<file path="src/rtl/control_unit_risc.sv">
// control_unit_risc: instruction-sequencing FSM for the RISC SPM, one micro-step per clock.
// Outputs are purely combinational from state, instruction and zero.
module control_unit_risc #(
    parameter int word_size = 8,
    parameter int op_size   = 4,
    parameter int sel1_size = 3,
    parameter int sel2_size = 2
) (
    input  logic                 clk,
    input  logic                 rst,
    input  logic [word_size-1:0] instruction,
    input  logic                 zero,
    output logic [op_size-1:0]   sel_alu,
    output logic [sel1_size-1:0] sel_bus_1_mux,
    output logic [sel2_size-1:0] sel_bus_2_mux,
    output logic [3:0]           load_R,
    output logic                 load_PC,
    output logic                 inc_PC,
    output logic                 load_IR,
    output logic                 load_Add_R,
    output logic                 load_Reg_Y,
    output logic                 load_Reg_Z,
    output logic                 write,
    output logic                 instr_done,
    output logic                 halted
);
    localparam logic [op_size-1:0] NOP = 0, ADD = 1, SUB = 2, AND = 3, NOT = 4,
                                   RD = 5, WR = 6, BR = 7, BRZ = 8;
    localparam logic [sel1_size-1:0] bus1_pc  = sel1_size'(4);
    localparam logic [sel2_size-1:0] bus2_alu = sel2_size'(0);
    localparam logic [sel2_size-1:0] bus2_mem = sel2_size'(2);

    typedef enum logic [3:0] {
        S_idle, S_fet1, S_fet2, S_dec, S_ex1, S_rd1, S_rd2,
        S_wr1, S_wr2, S_br1, S_br2, S_halt
    } state_t;

    state_t state, next_state;
    logic [op_size-1:0] opcode;
    logic [1:0] src, dest;

    assign opcode = instruction[word_size-1:word_size-op_size];
    assign src    = instruction[3:2];
    assign dest   = instruction[1:0];

    always_ff @(posedge clk or negedge rst) begin
        if (!rst) state <= S_idle;
        else      state <= next_state;
    end

    always_comb begin
        next_state = state;
        case (state)
            S_idle: next_state = S_fet1;
            S_fet1: next_state = S_fet2;
            S_fet2: next_state = S_dec;
            S_dec:
                case (opcode)
                    NOP, NOT:      next_state = S_fet1;
                    ADD, SUB, AND: next_state = S_ex1;
                    RD:            next_state = S_rd1;
                    WR:            next_state = S_wr1;
                    BR:            next_state = S_br1;
                    BRZ:           next_state = zero ? S_br1 : S_fet1;
                    default:       next_state = S_halt;
                endcase
            S_rd1: next_state = S_rd2;
            S_wr1: next_state = S_wr2;
            S_br1: next_state = S_br2;
            S_ex1, S_rd2, S_wr2, S_br2: next_state = S_fet1;
            default: next_state = state;
        endcase
    end

    always_comb begin
        sel_alu       = NOP;
        sel_bus_1_mux = bus1_pc;
        sel_bus_2_mux = bus2_alu;
        load_R        = 4'b0000;
        load_PC       = 1'b0;
        inc_PC        = 1'b0;
        load_IR       = 1'b0;
        load_Add_R    = 1'b0;
        load_Reg_Y    = 1'b0;
        load_Reg_Z    = 1'b0;
        write         = 1'b0;
        instr_done    = 1'b0;
        halted        = 1'b0;
        case (state)
            S_fet1: load_Add_R = 1'b1;
            S_fet2: begin
                sel_bus_2_mux = bus2_mem;
                load_IR       = 1'b1;
                inc_PC        = 1'b1;
            end
            S_dec:
                case (opcode)
                    NOP: instr_done = 1'b1;
                    ADD, SUB, AND: begin
                        sel_bus_1_mux = sel1_size'(src);
                        load_Reg_Y    = 1'b1;
                    end
                    NOT: begin
                        sel_bus_1_mux = sel1_size'(src);
                        sel_alu       = NOT;
                        load_R        = 4'b0001 << dest;
                        load_Reg_Z    = 1'b1;
                        instr_done    = 1'b1;
                    end
                    RD, WR, BR: load_Add_R = 1'b1;
                    // untaken BRZ still has to step PC over its address word
                    BRZ: begin
                        load_Add_R = zero;
                        inc_PC     = !zero;
                        instr_done = !zero;
                    end
                    default: ;
                endcase
            S_ex1: begin
                sel_bus_1_mux = sel1_size'(dest);
                sel_alu       = opcode;
                load_R        = 4'b0001 << dest;
                load_Reg_Z    = 1'b1;
                instr_done    = 1'b1;
            end
            S_rd1, S_wr1: begin
                sel_bus_2_mux = bus2_mem;
                load_Add_R    = 1'b1;
                inc_PC        = 1'b1;
            end
            S_rd2: begin
                sel_bus_2_mux = bus2_mem;
                load_R        = 4'b0001 << dest;
                instr_done    = 1'b1;
            end
            S_wr2: begin
                sel_bus_1_mux = sel1_size'(src);
                write         = 1'b1;
                instr_done    = 1'b1;
            end
            S_br1: begin
                sel_bus_2_mux = bus2_mem;
                load_Add_R    = 1'b1;
            end
            S_br2: begin
                sel_bus_2_mux = bus2_mem;
                load_PC       = 1'b1;
                instr_done    = 1'b1;
            end
            S_halt: halted = 1'b1;
            default: ;
        endcase
    end
endmodule

</file>
<file path="config.mk">
export PLATFORM = asap7
export DESIGN_NAME = control_unit_risc
export DESIGN_NICKNAME = d
export VERILOG_FILES = /design/src/rtl/control_unit_risc.sv
export SDC_FILE = /design/constraint.sdc
export NUM_CORES = 1
export LEC_CHECK = 0
export ABC_CLOCK_PERIOD_IN_PS = 390
export BUFFER_PORTS_ARGS = -buffer_cell BUFx2_ASAP7_75t_R
export CAP_MARGIN = 20
export CORE_UTILIZATION = 40
export CORNER = WC
export CTS_CLUSTER_SIZE = 28
export DETAILED_ROUTE_END_ITERATION = 7
export PLACE_DENSITY_LB_ADDON = 0.05
export SLEW_MARGIN = 20
export SYNTH_ARGS = -nofsm -noshare
export SYNTH_HDL_FRONTEND = slang
export SYNTH_SLANG_ARGS = --single-unit
export TNS_END_PERCENT = 1
</file>
<file path="constraint.sdc">
# times in ps, capacitances in fF
create_clock -name clk -period 390 [get_ports clk]
set_input_delay 39 -clock clk [delete_from_list [all_inputs] [get_ports clk]]
set_output_delay 39 -clock clk [all_outputs]
set_load 2 [all_outputs]
</file>
**Word level (Yosys, flattened, before mapping)**

Cells that the tools add are included.

- Reduce and logical (&&, ||, !) cells: 14
- Equality and inequality tests: 19
- Mux-type cells: 24
- Shifts and indexed selects: 1

Operators by type and width:

| kind | number |
|---|---|
| $eq A4 B3 Y1 const B | 8 |
| $pmux W4 S7 | 1 |
| $pmux W4 S6 | 1 |
| $eq A4 B4 Y1 const B | 5 |
| $eq A4 B2 Y1 const B | 4 |
| $pmux W4 S2 | 2 |
| $pmux W1 S2 | 6 |
| $reduce_or A4 Y1 | 3 |
| $pmux W3 S3 | 1 |
| $reduce_or A3 Y1 | 3 |
| $eq A4 B1 Y1 const B | 2 |
| $logic_not A4 Y1 | 2 |
| $mux W1 | 8 |
| $mux W4 | 2 |
| $reduce_bool A7 Y1 | 1 |
| $mux W3 | 2 |
| $reduce_or A6 Y1 | 1 |
| $reduce_or A5 Y1 | 1 |
| $reduce_or A2 Y1 | 2 |
| $shl A1 B2 Y4 const A | 1 |
| $mux W2 | 1 |
| $logic_not A1 Y1 | 1 |

- Output and inout port bits: 22
- Logic and storage cells: 59
- Input bits: 11
- Register bits: 4

**Depth between registers and ports, before layout**

Gate-level depths: netlist (run 1).

- Word-level depth: 4
- Depth in mapped cells: 6
- Depth with buffers taken out: 4

**Worst setup path before layout (run 1)**

Ideal clock, no wire load.

- Path kind: register to output
- Start point: register state[2]
- End point: output sel_bus_1_mux[0]
- Stages on the path, launching flop included: 6
- Required time: 351.0 ps
- Data arrival time: 317.2 ps
- Setup slack: 33.8 ps
- Path through: DFFASRHQNx1 -> BUFx3 -> INVx1 -> AND2x2 -> AND3x1 -> AO22x2

- Cells in the longest elaborated chain, start to end: 2
- Elaborated cells between the ends (all ways): 4

Ends and longest elaborated chain:

| element | RTL line | RTL |
|---|---|---|
| start, declared | 38 | `state_t state, next_state;` |
| start signal, assigned | 47 | `if (!rst) state <= S_idle;` |
| start signal, assigned | 48 | `else state <= next_state;` |
| $eq A4 B4 Y1, or another cell as far along | 89 | `case (state)` |
| $pmux W3 S3 (*) | 89 |  |
| end, declared | 14 | `output logic [sel1_size-1:0] sel_bus_1_mux,` |

Every way passes the cells marked *; elsewhere a longest branch is shown, timed or not.

**Final worst setup path (run 1)**

Ends and elaborated chain as after synthesis.

==> impl_metrics.env, run 1 <==
export IMPL_antennaDiodeCount=0
export IMPL_layout_cells_non_filler=166
export IMPL_synth_seq_cells=4
export IMPL_min_path_type="input pin to asynchronous set/reset pin"
export IMPL_cts_root_buffer_cell="BUFx2_ASAP7_75t_R"
export IMPL_synth_area_per_cell_um2=0.1074
export IMPL_grt_first_pass_wirelength_um=364
export IMPL_run_status="finished, violations left"
export IMPL_stdcell_area_um2=14.30
export IMPL_setup_violations=11
export IMPL_design_die_area_um2=47.82
export IMPL_cpMaxStageDelayCell="DFFASRHQNx1_ASAP7_75t_R"
export IMPL_synth_adder_area_share_pct=0
export IMPL_yosysWarnings=1
export IMPL_worst_path_buf_inv=2
export IMPL_crit_required_ps=351
export IMPL_largest_family_of_logic_cells_by_synthesized_area="compound AO/OA/AOI/OAI gates"
export IMPL_numPortBuffers=31
export IMPL_fillCellCount=149
export IMPL_floorplan_initialDensity_pct=43.34
export IMPL_drc_errors=0
export IMPL_drt_pass1_iterations=2
export IMPL_clk_latency_ps=49
export IMPL_coreArea_um2=22.31
export IMPL_synthesis_area_um2=9.667
export IMPL_post_synth_num_cell_types=27
export IMPL_gp_routability_congestion=0.4900
export IMPL_number_of_buffers_added_by_the_clock_tree_synthesis_step=3
export IMPL_layout_area_overhead_vs_synth_pct=47.96
export IMPL_complex_gate_fraction_of_the_synthesized_area_pct=33.03
export IMPL_finalHoldViolations=0
export IMPL_hold_worst_slack_ps=4.815
export IMPL_synth_simple_gate_area_share_pct=30.77
export IMPL_synth_commonest_cells="13 x AO21x1_ASAP7_75t_R, 8 x AND3x1_ASAP7_75t_R, 8 x INVx1_ASAP7_75t_R"
export IMPL_yosys_most_used_dff="DFFASRHQNx1_ASAP7_75t_R"
export IMPL_chipHeight_um=6.915
export IMPL_layout_top_registers="state (4)"
export IMPL_timing_critical_path_to_type="primary output"
export IMPL_route_detailed_wl_per_inst_um=1.392
export IMPL_dpl_cell_count=156
export IMPL_die_width_um=6.915
export IMPL_h_tree_depth=1
export IMPL_io_pins=33
export IMPL_cp_cell_sequence="BUFx2 -> AND4x1 -> AO21x1 -> AO22x2 -> BUFx2"
export IMPL_detail_route_antenna_nets=0
export IMPL_synth_async_sr_flop_share_pct=100.0
export IMPL_synth_most_common_cell="AO21x1_ASAP7_75t_R"
export IMPL_largest_register_ff_count=4
export IMPL_cp_data_arrival_time_ps=367
export IMPL_normalized_max_slew_margin_pct=73.60
export IMPL_critical_path_fanouts_max=5
export IMPL_power_density_cell_area_nw_per_um2=11500
export IMPL_vias=974
export IMPL_rr_worst_depth=5
export IMPL_failed_checks="negative setup slack"
export IMPL_worst_setup_path_start_kind="flip-flop"
export IMPL_maxSlewViolCount=0
export IMPL_netlist_top_cell_by_area="DFFASRHQNx1_ASAP7_75t_R"
export IMPL_cts_sinks=4
export IMPL_ff2ff_setup_slack_ps=42
export IMPL_period_needed_ps=405.9
export IMPL_tritoncts_clock_tree="built"
export IMPL_fin_ws_ps=-15.87
export IMPL_routed_via_density=5.867
export IMPL_fin_util_pct=64.12
export IMPL_layout_worst_path_cycle_share_pct=104.1
export IMPL_finalPower_uw=164.5
export IMPL_seq_area_frac_synth_pct=15.69
export IMPL_post_synth_xor_area_fraction_pct=3.318
export IMPL_worst_slew_pin_slew_ps=84.48
export IMPL_grt_pass1_vias=904
export IMPL_max_cap_violations=0
export IMPL_grt_start_max_net_pins=9
export IMPL_synthDominantCellAreaShare_pct=15.69
export IMPL_critPathTopFamily="flip-flops"
export IMPL_timing_rr_start="state[0]"
export IMPL_synth_area_leaders="DFFASRHQNx1_ASAP7_75t_R 16%, AO21x1_ASAP7_75t_R 12%, AND3x1_ASAP7_75t_R 7.2%, OA211x2_ASAP7_75t_R 6.0%, AND2x2_ASAP7_75t_R 4.5%"
export IMPL_grt_overflow_total=0
export IMPL_top_register="state"
export IMPL_placed_area_um2=12.70
export IMPL_drive_above_1_share_pct=58.33
export IMPL_critPathMostFrequentCell="BUFx2_ASAP7_75t_R"
export IMPL_standby_leakage_power_nw=203.1
export IMPL_design_final_nets=145
export IMPL_dr_iter_0_viols=10
export IMPL_cp_slowest_stage_delay_ps=113
export IMPL_clock_tree_buffer_depth=2
export IMPL_clkTransAtPathRegs_ps=15
export IMPL_worstSetupPathType="flip-flop to primary output"
export IMPL_wl_um=231
export IMPL_worst_clock_skew_ps=2.670
export IMPL_achievable_frequency_ghz=2.464
export IMPL_worstReg2RegEnd="state[1]"
export IMPL_globalRouteTotalUtil_pct=5.636
export IMPL_post_synthesis_cells=90
export IMPL_post_dp_hpwl_um=187
export IMPL_unrepaired_setup_endpoints_after_global_routing="true"
export IMPL_vdd_ir_drop_max_mv=5.420
export IMPL_rows=17
## power by group
group	internal, mW	switching (mW)
combinational	0.0739	0.0599
clock	0.00601	0.00338
sequential	0.0163	0.00471
## final cells by class
type	instances	area [µm²]	area share, %
flip-flops and latches	4	1.516	10.60
tie cells	5	0.2187	1.529
clock buffers	3	0.2187	1.529
inverters	11	0.5686	3.976
repair buffers	47	4.112	28.75
multi-input cells	62	6.678	46.69
well taps	34	0.9914	6.932
## logic make-up (layout without fill, tap and decap cells)
kind of cell,Yosys count,after routing
AOI/OAI and AO/OA,29,29
buffers and inverters,22,61
other,2,5
and+or+nand+nor,31,31
DFF,4,4
xor gates and xnor gates,2,2
## per-layer routing
layer | GRT usage, % | routed length, µm | share of wire (%)
M7 | 0 | 0 | 0
M2 | 12.22 | 92 | 40
M3 | 10.47 | 109 | 47
M5 | 2.539 | 15 | 6.5
M6 | 0 | 0 | 0
M4 | 2.401 | 14 | 6.1
## worst max-delay path by stage
| stage | end | slack (ps) | startpoint | cells after the start |
|---|---|---|---|---|
| 2_1_floorplan | sel_bus_1_mux[0] | 34 | state[2] | 5 |
| 4_1_cts | load_Add_R | -20 | state[2] | 6 |
| 6_report | sel_bus_1_mux[0] | -16 | state[2] | 5 |
| 3_3_place_gp | sel_bus_1_mux[1] | 14 | state[2] | 5 |
| 3_5_place_dp | sel_bus_1_mux[0] | 15 | state[2] | 5 |
| 5_1_grt | load_Add_R | -31 | state[2] | 6 |
## cell usage in the layout, fill, tap and decap left out, types with 4 or more instances in the layout
cell | Yosys | layout
BUFx2_ASAP7_75t_R | 5 | 29
BUFx6f_ASAP7_75t_R | 2 | 6
BUFx3_ASAP7_75t_R | 4 | 14
AO21x1_ASAP7_75t_R | 13 | 13
AND3x1_ASAP7_75t_R | 8 | 6
AND2x2_ASAP7_75t_R | 5 | 4
TIEHIx1_ASAP7_75t_R | 1 | 4
DFFASRHQNx1_ASAP7_75t_R | 4 | 4
AND4x1_ASAP7_75t_R | 4 | 4
NAND2x1_ASAP7_75t_R | 5 | 5
OR2x2_ASAP7_75t_R | 4 | 4
INVx1_ASAP7_75t_R | 8 | 8
OA211x2_ASAP7_75t_R | 5 | 5
## repair_timing
item / 4_1_cts / 5_1_grt
endpoints found under the hold margin: 4 / 0
endpoints found under the setup margin: 16 / 17
gates cloned: 0 / 0
resized for setup: 23 / 6
hold buffers: 1 / 0
setup buffers: 5 / 1
pin swaps: 6 / 1
## through the flow
stage | setup WS, ps | setup TNS (ps)
after floorplan | 33.77 | 0
after global placement | 13.99 | 0
after detailed placement | 15.29 | 0
after CTS | -19.91 | -120.7
after global routing | -30.90 | -300.5
final | -15.87 | -120.3
Power figures use the tool's default switching activity.
==> inputs of run 2 (changes only) <==
--- a/config.mk
+++ b/config.mk
@@ -12,6 +12,7 @@
 export CORNER = WC
 export CTS_CLUSTER_SIZE = 28
 export DETAILED_ROUTE_END_ITERATION = 7
+export GPL_TIMING_DRIVEN = 0
 export PLACE_DENSITY_LB_ADDON = 0.05
 export SLEW_MARGIN = 20
 export SYNTH_ARGS = -nofsm -noshare
==> run 2 against run 1 <==
Against the previous run: the run still ends with negative setup slack unresolved; largest cell class unchanged; die area stayed put; largest power group unchanged; maximum frequency is 2.8% lower; global-route usage is 0.23 points higher.
==> impl_metrics.env, run 2 (synthesized netlist as in run 1, its figures left out) <==
export IMPL_worstSetupStartpoint="state[1]"
export IMPL_fin_util_pct=68.37
export IMPL_clkTransAtPathRegs_ps=16
export IMPL_critPathMostFrequentCell="BUFx3_ASAP7_75t_R"
export IMPL_globalRouteTotalUtil_pct=5.861
export IMPL_finalPower_uw=182.4
export IMPL_most_common_layout_cells="26 x BUFx2_ASAP7_75t_R, 20 x BUFx3_ASAP7_75t_R, 13 x AO21x1_ASAP7_75t_R, 9 x BUFx6f_ASAP7_75t_R"
export IMPL_h_tree_depth=1
export IMPL_critical_path_fanouts_max=4
export IMPL_design_die_area_um2=47.82
export IMPL_gp_routability_congestion=0.4834
export IMPL_coreArea_um2=22.31
export IMPL_p_clk_share_pct=5.4
export IMPL_final_common_cell="BUFx2_ASAP7_75t_R"
export IMPL_cp_data_arrival_time_ps=378
export IMPL_clk_latency_ps=50
export IMPL_standby_leakage_power_nw=235.8
export IMPL_vdd_ir_drop_max_mv=5.637
export IMPL_grt_start_max_net_pins=11
export IMPL_min_path_type="input pin to asynchronous set/reset pin"
export IMPL_ff2ff_setup_slack_ps=26
export IMPL_cts_root_buffer_cell="BUFx2_ASAP7_75t_R"
export IMPL_finalHoldViolations=0
export IMPL_io_pins=33
export IMPL_multi_input_area_um2=6.663
export IMPL_timing_rr_start="state[0]"
export IMPL_cpMaxStageDelayCell="DFFASRHQNx1_ASAP7_75t_R"
export IMPL_grt_pass1_vias=908
export IMPL_drt_pass1_iterations=2
export IMPL_worst_path_buf_inv=3
export IMPL_run_status="finished, violations left"
export IMPL_p_switching_uw=72.32
export IMPL_setup_violations=14
export IMPL_layout_worst_path_cycle_share_pct=107.0
export IMPL_comb_power_share_pct=84.3
export IMPL_numPortBuffers=31
export IMPL_layout_area_overhead_vs_synth_pct=57.76
export IMPL_fillCellCount=137
export IMPL_drc_errors=0
export IMPL_crit_required_ps=351
export IMPL_maxSlewViolCount=0
export IMPL_cts_sinks=4
export IMPL_intPower_uw=109.9
export IMPL_grt_first_pass_wirelength_um=370
export IMPL_p_seq_share_pct=10.3
export IMPL_chipHeight_um=6.915
export IMPL_rows=17
export IMPL_cp_cell_sequence="BUFx3 -> INVx4 -> AND5x2 -> AO32x1 -> AND3x1 -> BUFx3"
export IMPL_normalized_max_slew_margin_pct=77.05
export IMPL_worst_setup_path_start_kind="flip-flop"
export IMPL_worst_clock_skew_ps=2.543
export IMPL_unrepaired_setup_endpoints_after_global_routing="true"
export IMPL_max_cap_violations=0
export IMPL_final_setup_tns_ps=-296.3
export IMPL_dp_slack_ps=-16.35
export IMPL_failed_checks="negative setup slack"
export IMPL_critPathTopFamily="simple AND/OR/NAND/NOR gates"
export IMPL_timing_critical_path_to_type="primary output"
export IMPL_top_register="state"
export IMPL_switching_fraction_pct=39.65
export IMPL_worstSetupPathType="flip-flop to primary output"
export IMPL_rr_worst_depth=7
export IMPL_m4_length_um=19
export IMPL_area_sequential_um2=1.516
export IMPL_routed_via_density=5.767
export IMPL_power_density_cell_area_nw_per_um2=11960
export IMPL_drive_above_1_share_pct=60.14
export IMPL_vias=992
export IMPL_design_final_nets=151
export IMPL_dr_iter_0_viols=3
export IMPL_antennaDiodeCount=0
export IMPL_detailroute_wirelength_m3_um=114
export IMPL_floorplan_initialDensity_pct=43.34
export IMPL_worstReg2RegEnd="state[1]"
export IMPL_die_width_um=6.915
export IMPL_tritoncts_clock_tree="built"
export IMPL_post_dp_hpwl_um=171.7
export IMPL_cp_slowest_stage_delay_ps=86
export IMPL_achievable_frequency_ghz=2.396
export IMPL_wl_um=234
export IMPL_layout_top_registers="state (4)"
export IMPL_largest_register_ff_count=4
export IMPL_fin_ws_ps=-27.38
export IMPL_period_needed_ps=417.4
export IMPL_hold_worst_slack_ps=2.669
export IMPL_routedLengthm2_um=88
export IMPL_route_detailed_wl_per_inst_um=1.360
export IMPL_worst_slew_pin_slew_ps=73.44
export IMPL_number_of_buffers_added_by_the_clock_tree_synthesis_step=3
export IMPL_detail_route_antenna_nets=0
export IMPL_clock_tree_buffer_depth=2
export IMPL_grt_overflow_total=0
## run 2: power groups by stage
stage          registers [mW]  logic (mW)  clock network (mW)
2_1_floorplan          0.0182      0.0973                   0
3_3_place_gp           0.0185       0.121                   0
3_5_place_dp           0.0184       0.121                   0
4_1_cts                0.0186       0.147             0.00997
5_1_grt                0.0191       0.159              0.0104
6_report               0.0188       0.154             0.00983
## run 2: per-stage QoR
step,cell area [µm²],instances
finish,15.25,172
global route,15.25,172
global placement,13.05,158
CTS,14.86,172
detailed placement,13.05,158
floorplan,9.798,93
## run 2: layout make-up
type                       instances  share of cell area [%]
tap                               34                   6.501
sequential                         4                   9.943
inverter                          11                   4.206
timing repair buffer              42                   25.33
buffer                            11                   7.457
multi-input combinational         62                   43.69
tie                                5                   1.434
clock buffer                       3                   1.434
## run 2: worst max path at each step
stage	endpoint	cells past startpoint
finish	load_R[1]	6
detailed placement	sel_bus_1_mux[0]	6
global route	load_R[0]	6
floorplan	sel_bus_1_mux[0]	5
CTS	load_R[1]	6
global placement	sel_bus_1_mux[0]	6
## run 2: routing by layer
| layer | global-route usage, % | part of all wire [%] | vias up |
|---|---|---|---|
| M1 | - | - | 402 |
| M2 | 12.47 | 38 | 505 |
| M3 | 11.05 | 49 | 64 |
| M4 | 2.573 | 8.1 | 21 |
| M5 | 2.627 | 4.7 | 0 |
| M6 | 0 | 0 | 0 |
| M7 | 0 | 0 | - |
## run 2: repair_timing
item                                   CTS  global route
resized for setup                       29            12
setup buffers                           10             0
pin swaps                                6             2
endpoints found under the hold margin    4             0
hold buffers                             1             0
setup endpoints to repair               17            17
==> inputs of run 3 (changes only) <==
--- a/config.mk
+++ b/config.mk
@@ -5,9 +5,10 @@
 export SDC_FILE = /design/constraint.sdc
 export NUM_CORES = 1
 export LEC_CHECK = 0
-export ABC_CLOCK_PERIOD_IN_PS = 390
+export ABC_AREA = 1
 export BUFFER_PORTS_ARGS = -buffer_cell BUFx2_ASAP7_75t_R
 export CAP_MARGIN = 20
+export CORE_ASPECT_RATIO = 1.75
 export CORE_UTILIZATION = 40
 export CORNER = WC
 export CTS_CLUSTER_SIZE = 28
==> run 3 against run 2 <==
Against the previous run: the run still ends with negative setup slack unresolved; clock skew shrank 0.34 ps; largest power group is now clock; core utilization shrank 5.5 points; via count grew 5.8%; first-iteration DRC count grew to 7.0 times the previous value; largest cell class unchanged.
==> impl_metrics.env, run 3 <==
export IMPL_worst_path_buf_inv=2
export IMPL_grt_pass1_vias=1040
export IMPL_synth_most_common_cell="NAND2x1_ASAP7_75t_R"
export IMPL_drive_above_1_share_pct=49.04
export IMPL_coreArea_um2=26.61
export IMPL_worstReg2RegEnd="state[1]"
export IMPL_gp_routability_congestion=0.5160
export IMPL_finalPower_uw=24.27
export IMPL_cp_cell_sequence="NOR2x2 -> NAND2x2 -> BUFx6f -> OR4x1 -> NAND2x1 -> BUFx3"
export IMPL_failed_checks="negative setup slack"
export IMPL_synth_area_per_cell_um2=0.1058
export IMPL_wl_um=267
export IMPL_synth_async_sr_flop_share_pct=100.0
export IMPL_setup_violations=12
export IMPL_route_detailed_wl_per_inst_um=1.290
export IMPL_cts_root_buffer_cell="BUFx2_ASAP7_75t_R"
export IMPL_top_register="state"
export IMPL_min_path_type="input pin to asynchronous set/reset pin"
export IMPL_cts_sinks=4
export IMPL_finalHoldViolations=0
export IMPL_die_width_um=6.002
export IMPL_maxSlewViolCount=0
export IMPL_complex_gate_fraction_of_the_synthesized_area_pct=23.15
export IMPL_yosys_most_used_dff="DFFASRHQNx1_ASAP7_75t_R"
export IMPL_yosysWarnings=1
export IMPL_numPortBuffers=31
export IMPL_largest_family_of_logic_cells_by_synthesized_area="simple AND/OR/NAND/NOR gates"
export IMPL_design_final_nets=170
export IMPL_final_common_cell="BUFx2_ASAP7_75t_R"
export IMPL_globalRouteTotalUtil_pct=6.399
export IMPL_vias=1050
export IMPL_netlist_top_cell_by_area="DFFASRHQNx1_ASAP7_75t_R"
export IMPL_synth_seq_cells=4
export IMPL_layout_cells_non_filler=207
export IMPL_synthesis_area_um2=11.21
export IMPL_fillCellCount=190
export IMPL_timing_rr_start="state[1]"
export IMPL_placed_area_um2=15.06
export IMPL_design_die_area_um2=54.04
export IMPL_chipHeight_um=9.004
export IMPL_max_cap_violations=0
export IMPL_worst_clock_skew_ps=2.200
export IMPL_synth_simple_gate_area_share_pct=51.89
export IMPL_h_tree_depth=1
export IMPL_dpl_cell_count=190
export IMPL_timing_critical_path_to_type="primary output"
export IMPL_seq_area_frac_synth_pct=13.52
export IMPL_tritoncts_clock_tree="built"
export IMPL_normalized_max_slew_margin_pct=71.80
export IMPL_post_synthesis_cells=106
export IMPL_stdcell_area_um2=16.72
export IMPL_post_dp_hpwl_um=229
export IMPL_synth_area_leaders="DFFASRHQNx1_ASAP7_75t_R 14%, NAND2x1_ASAP7_75t_R 10%, AOI21x1_ASAP7_75t_R 9.4%, NOR2x1_ASAP7_75t_R 9.4%, OAI21x1_ASAP7_75t_R 9.4%"
export IMPL_layout_top_registers="state (4)"
export IMPL_clock_tree_buffer_depth=2
export IMPL_post_synth_num_cell_types=27
export IMPL_unrepaired_setup_endpoints_after_global_routing="true"
export IMPL_layout_worst_path_cycle_share_pct=111.7
export IMPL_run_status="finished, violations left"
export IMPL_clk_latency_ps=49
export IMPL_standby_leakage_power_nw=268.0
export IMPL_worst_slew_pin_slew_ps=90.24
export IMPL_drc_errors=0
export IMPL_grt_overflow_total=0
export IMPL_synthDominantCellAreaShare_pct=13.52
export IMPL_routed_via_density=5.072
export IMPL_fin_ws_ps=-45.75
export IMPL_layout_area_overhead_vs_synth_pct=49.16
export IMPL_crit_required_ps=351
export IMPL_largest_register_ff_count=4
export IMPL_worstSetupPathType="flip-flop to primary output"
export IMPL_vdd_ir_drop_max_mv=0.3013
export IMPL_rr_worst_depth=6
export IMPL_floorplan_initialDensity_pct=42.14
export IMPL_clkTransAtPathRegs_ps=14
export IMPL_most_common_layout_cells="38 x BUFx2_ASAP7_75t_R, 12 x NAND2x1_ASAP7_75t_R, 12 x BUFx3_ASAP7_75t_R, 11 x NOR2x1_ASAP7_75t_R, 10 x INVx1_ASAP7_75t_R"
export IMPL_post_synth_xor_area_fraction_pct=0
export IMPL_io_pins=33
export IMPL_achievable_frequency_ghz=2.295
export IMPL_synth_adder_area_share_pct=0
export IMPL_cp_data_arrival_time_ps=397
export IMPL_drt_pass1_iterations=2
export IMPL_synth_commonest_cells="13 x NAND2x1_ASAP7_75t_R, 12 x NOR2x1_ASAP7_75t_R, 10 x INVx1_ASAP7_75t_R"
export IMPL_period_needed_ps=435.8
export IMPL_number_of_buffers_added_by_the_clock_tree_synthesis_step=3
export IMPL_grt_start_max_net_pins=9
export IMPL_critPathTopFamily="simple AND/OR/NAND/NOR gates"
export IMPL_ff2ff_setup_slack_ps=50
export IMPL_detail_route_antenna_nets=0
export IMPL_worst_setup_path_start_kind="flip-flop"
export IMPL_power_density_cell_area_nw_per_um2=1451
export IMPL_final_setup_tns_ps=-444.3
export IMPL_critical_path_fanouts_max=7
export IMPL_cp_slowest_stage_delay_ps=119
export IMPL_cpMaxStageDelayCell="DFFASRHQNx1_ASAP7_75t_R"
export IMPL_antennaDiodeCount=0
export IMPL_grt_first_pass_wirelength_um=435
export IMPL_dr_iter_0_viols=21
export IMPL_rows=25
-- run 3: cell types whose count changed after synthesis, moves of 6 or more --
cell	delta
AO21x1_ASAP7_75t_R	-12
AOI21x1_ASAP7_75t_R	+9
NOR2x1_ASAP7_75t_R	+9
OAI21x1_ASAP7_75t_R	+9
NAND2x1_ASAP7_75t_R	+8
NOR3x1_ASAP7_75t_R	+6
-- run 3: what timing repair did --
action,CTS,global route
pin swaps,6,3
hold buffers,1,0
resized for setup,12,2
cloned,0,0
setup buffers,10,4
endpoints found under the setup margin,13,15
endpoints found under the hold margin,4,0
-- run 3: layer usage --
| metal | vias up | wire, µm | share of wire [%] | global-route usage (%) |
|---|---|---|---|---|
| M1 | 437 | - | - | - |
| M2 | 549 | 77 | 29 | 10.39 |
| M6 | 0 | 0 | 0 | 0.3846 |
| M7 | - | 0 | 0 | 0 |
| M3 | 43 | 150 | 56 | 14.95 |
| M4 | 19 | 17 | 6.4 | 1.285 |
| M5 | 2 | 20 | 7.5 | 3.757 |
-- run 3: area by class of cell --
| cell class | instances | area, µm² | share of cell area, % |
|---|---|---|---|
| multi-input cells | 80 | 8.588 | 51.35 |
| repair buffers | 46 | 3.601 | 21.53 |
| flip-flops and latches | 4 | 1.516 | 9.067 |
| well taps | 50 | 1.458 | 8.718 |
| inverters | 16 | 0.8311 | 4.969 |
| plain buffers | 3 | 0.2916 | 1.744 |
| clock buffers | 3 | 0.2187 | 1.308 |
| tie cells | 5 | 0.2187 | 1.308 |
-- run 3: power by group --
group          internal, mW  switching, mW  leakage, nW  total [mW]
Combinational       0.00234        0.00401          253     0.00661
Sequential          0.00825              0         12.4     0.00826
Clock               0.00601        0.00339         2.83     0.00940
-- run 3: worst register-to-register path, stage by stage, from the launching register on --
cell,delay [ps]
DFFASRHQNx1_ASAP7_75t_R,119
BUFx2_ASAP7_75t_R,52
INVx1_ASAP7_75t_R,18
AND3x1_ASAP7_75t_R,37
BUFx2_ASAP7_75t_R,36
NOR3x1_ASAP7_75t_R,21
AOI21x1_ASAP7_75t_R,24
-- run 3: kinds of logic (layout without fill, tap and decap cells) --
| kind of cell | after synthesis | in the layout |
|---|---|---|
| buf+inv | 20 | 68 |
| compound gates | 23 | 23 |
| flops | 4 | 4 |
| simple gates | 57 | 57 |
| other cells | 2 | 5 |
-- run 3: worst max-delay path by stage --
stage,from,to,slack [ps],cells after the start
after floorplan,state[3],sel_alu[2],30,5
after global placement,state[3],load_R[3],-18,7
after detailed placement,state[3],load_R[1],-23,7
after CTS,state[2],instr_done,-53,6
after global routing,state[0],instr_done,-56,7
final,state[1],instr_done,-46,6
-- run 3: per-stage QoR --
stage / hold slack, ps / worst slack (ps) / util [%]
finish: 4.676 / -45.75 / 62.85
global route: 4.615 / -56.28 / 62.85
CTS: 4.765 / -52.64 / 61.48
detailed placement: 34.59 / -23.00 / 56.60
global placement: 34.48 / -18.41 / 56.60
floorplan: 10.75 / 30.40 / -
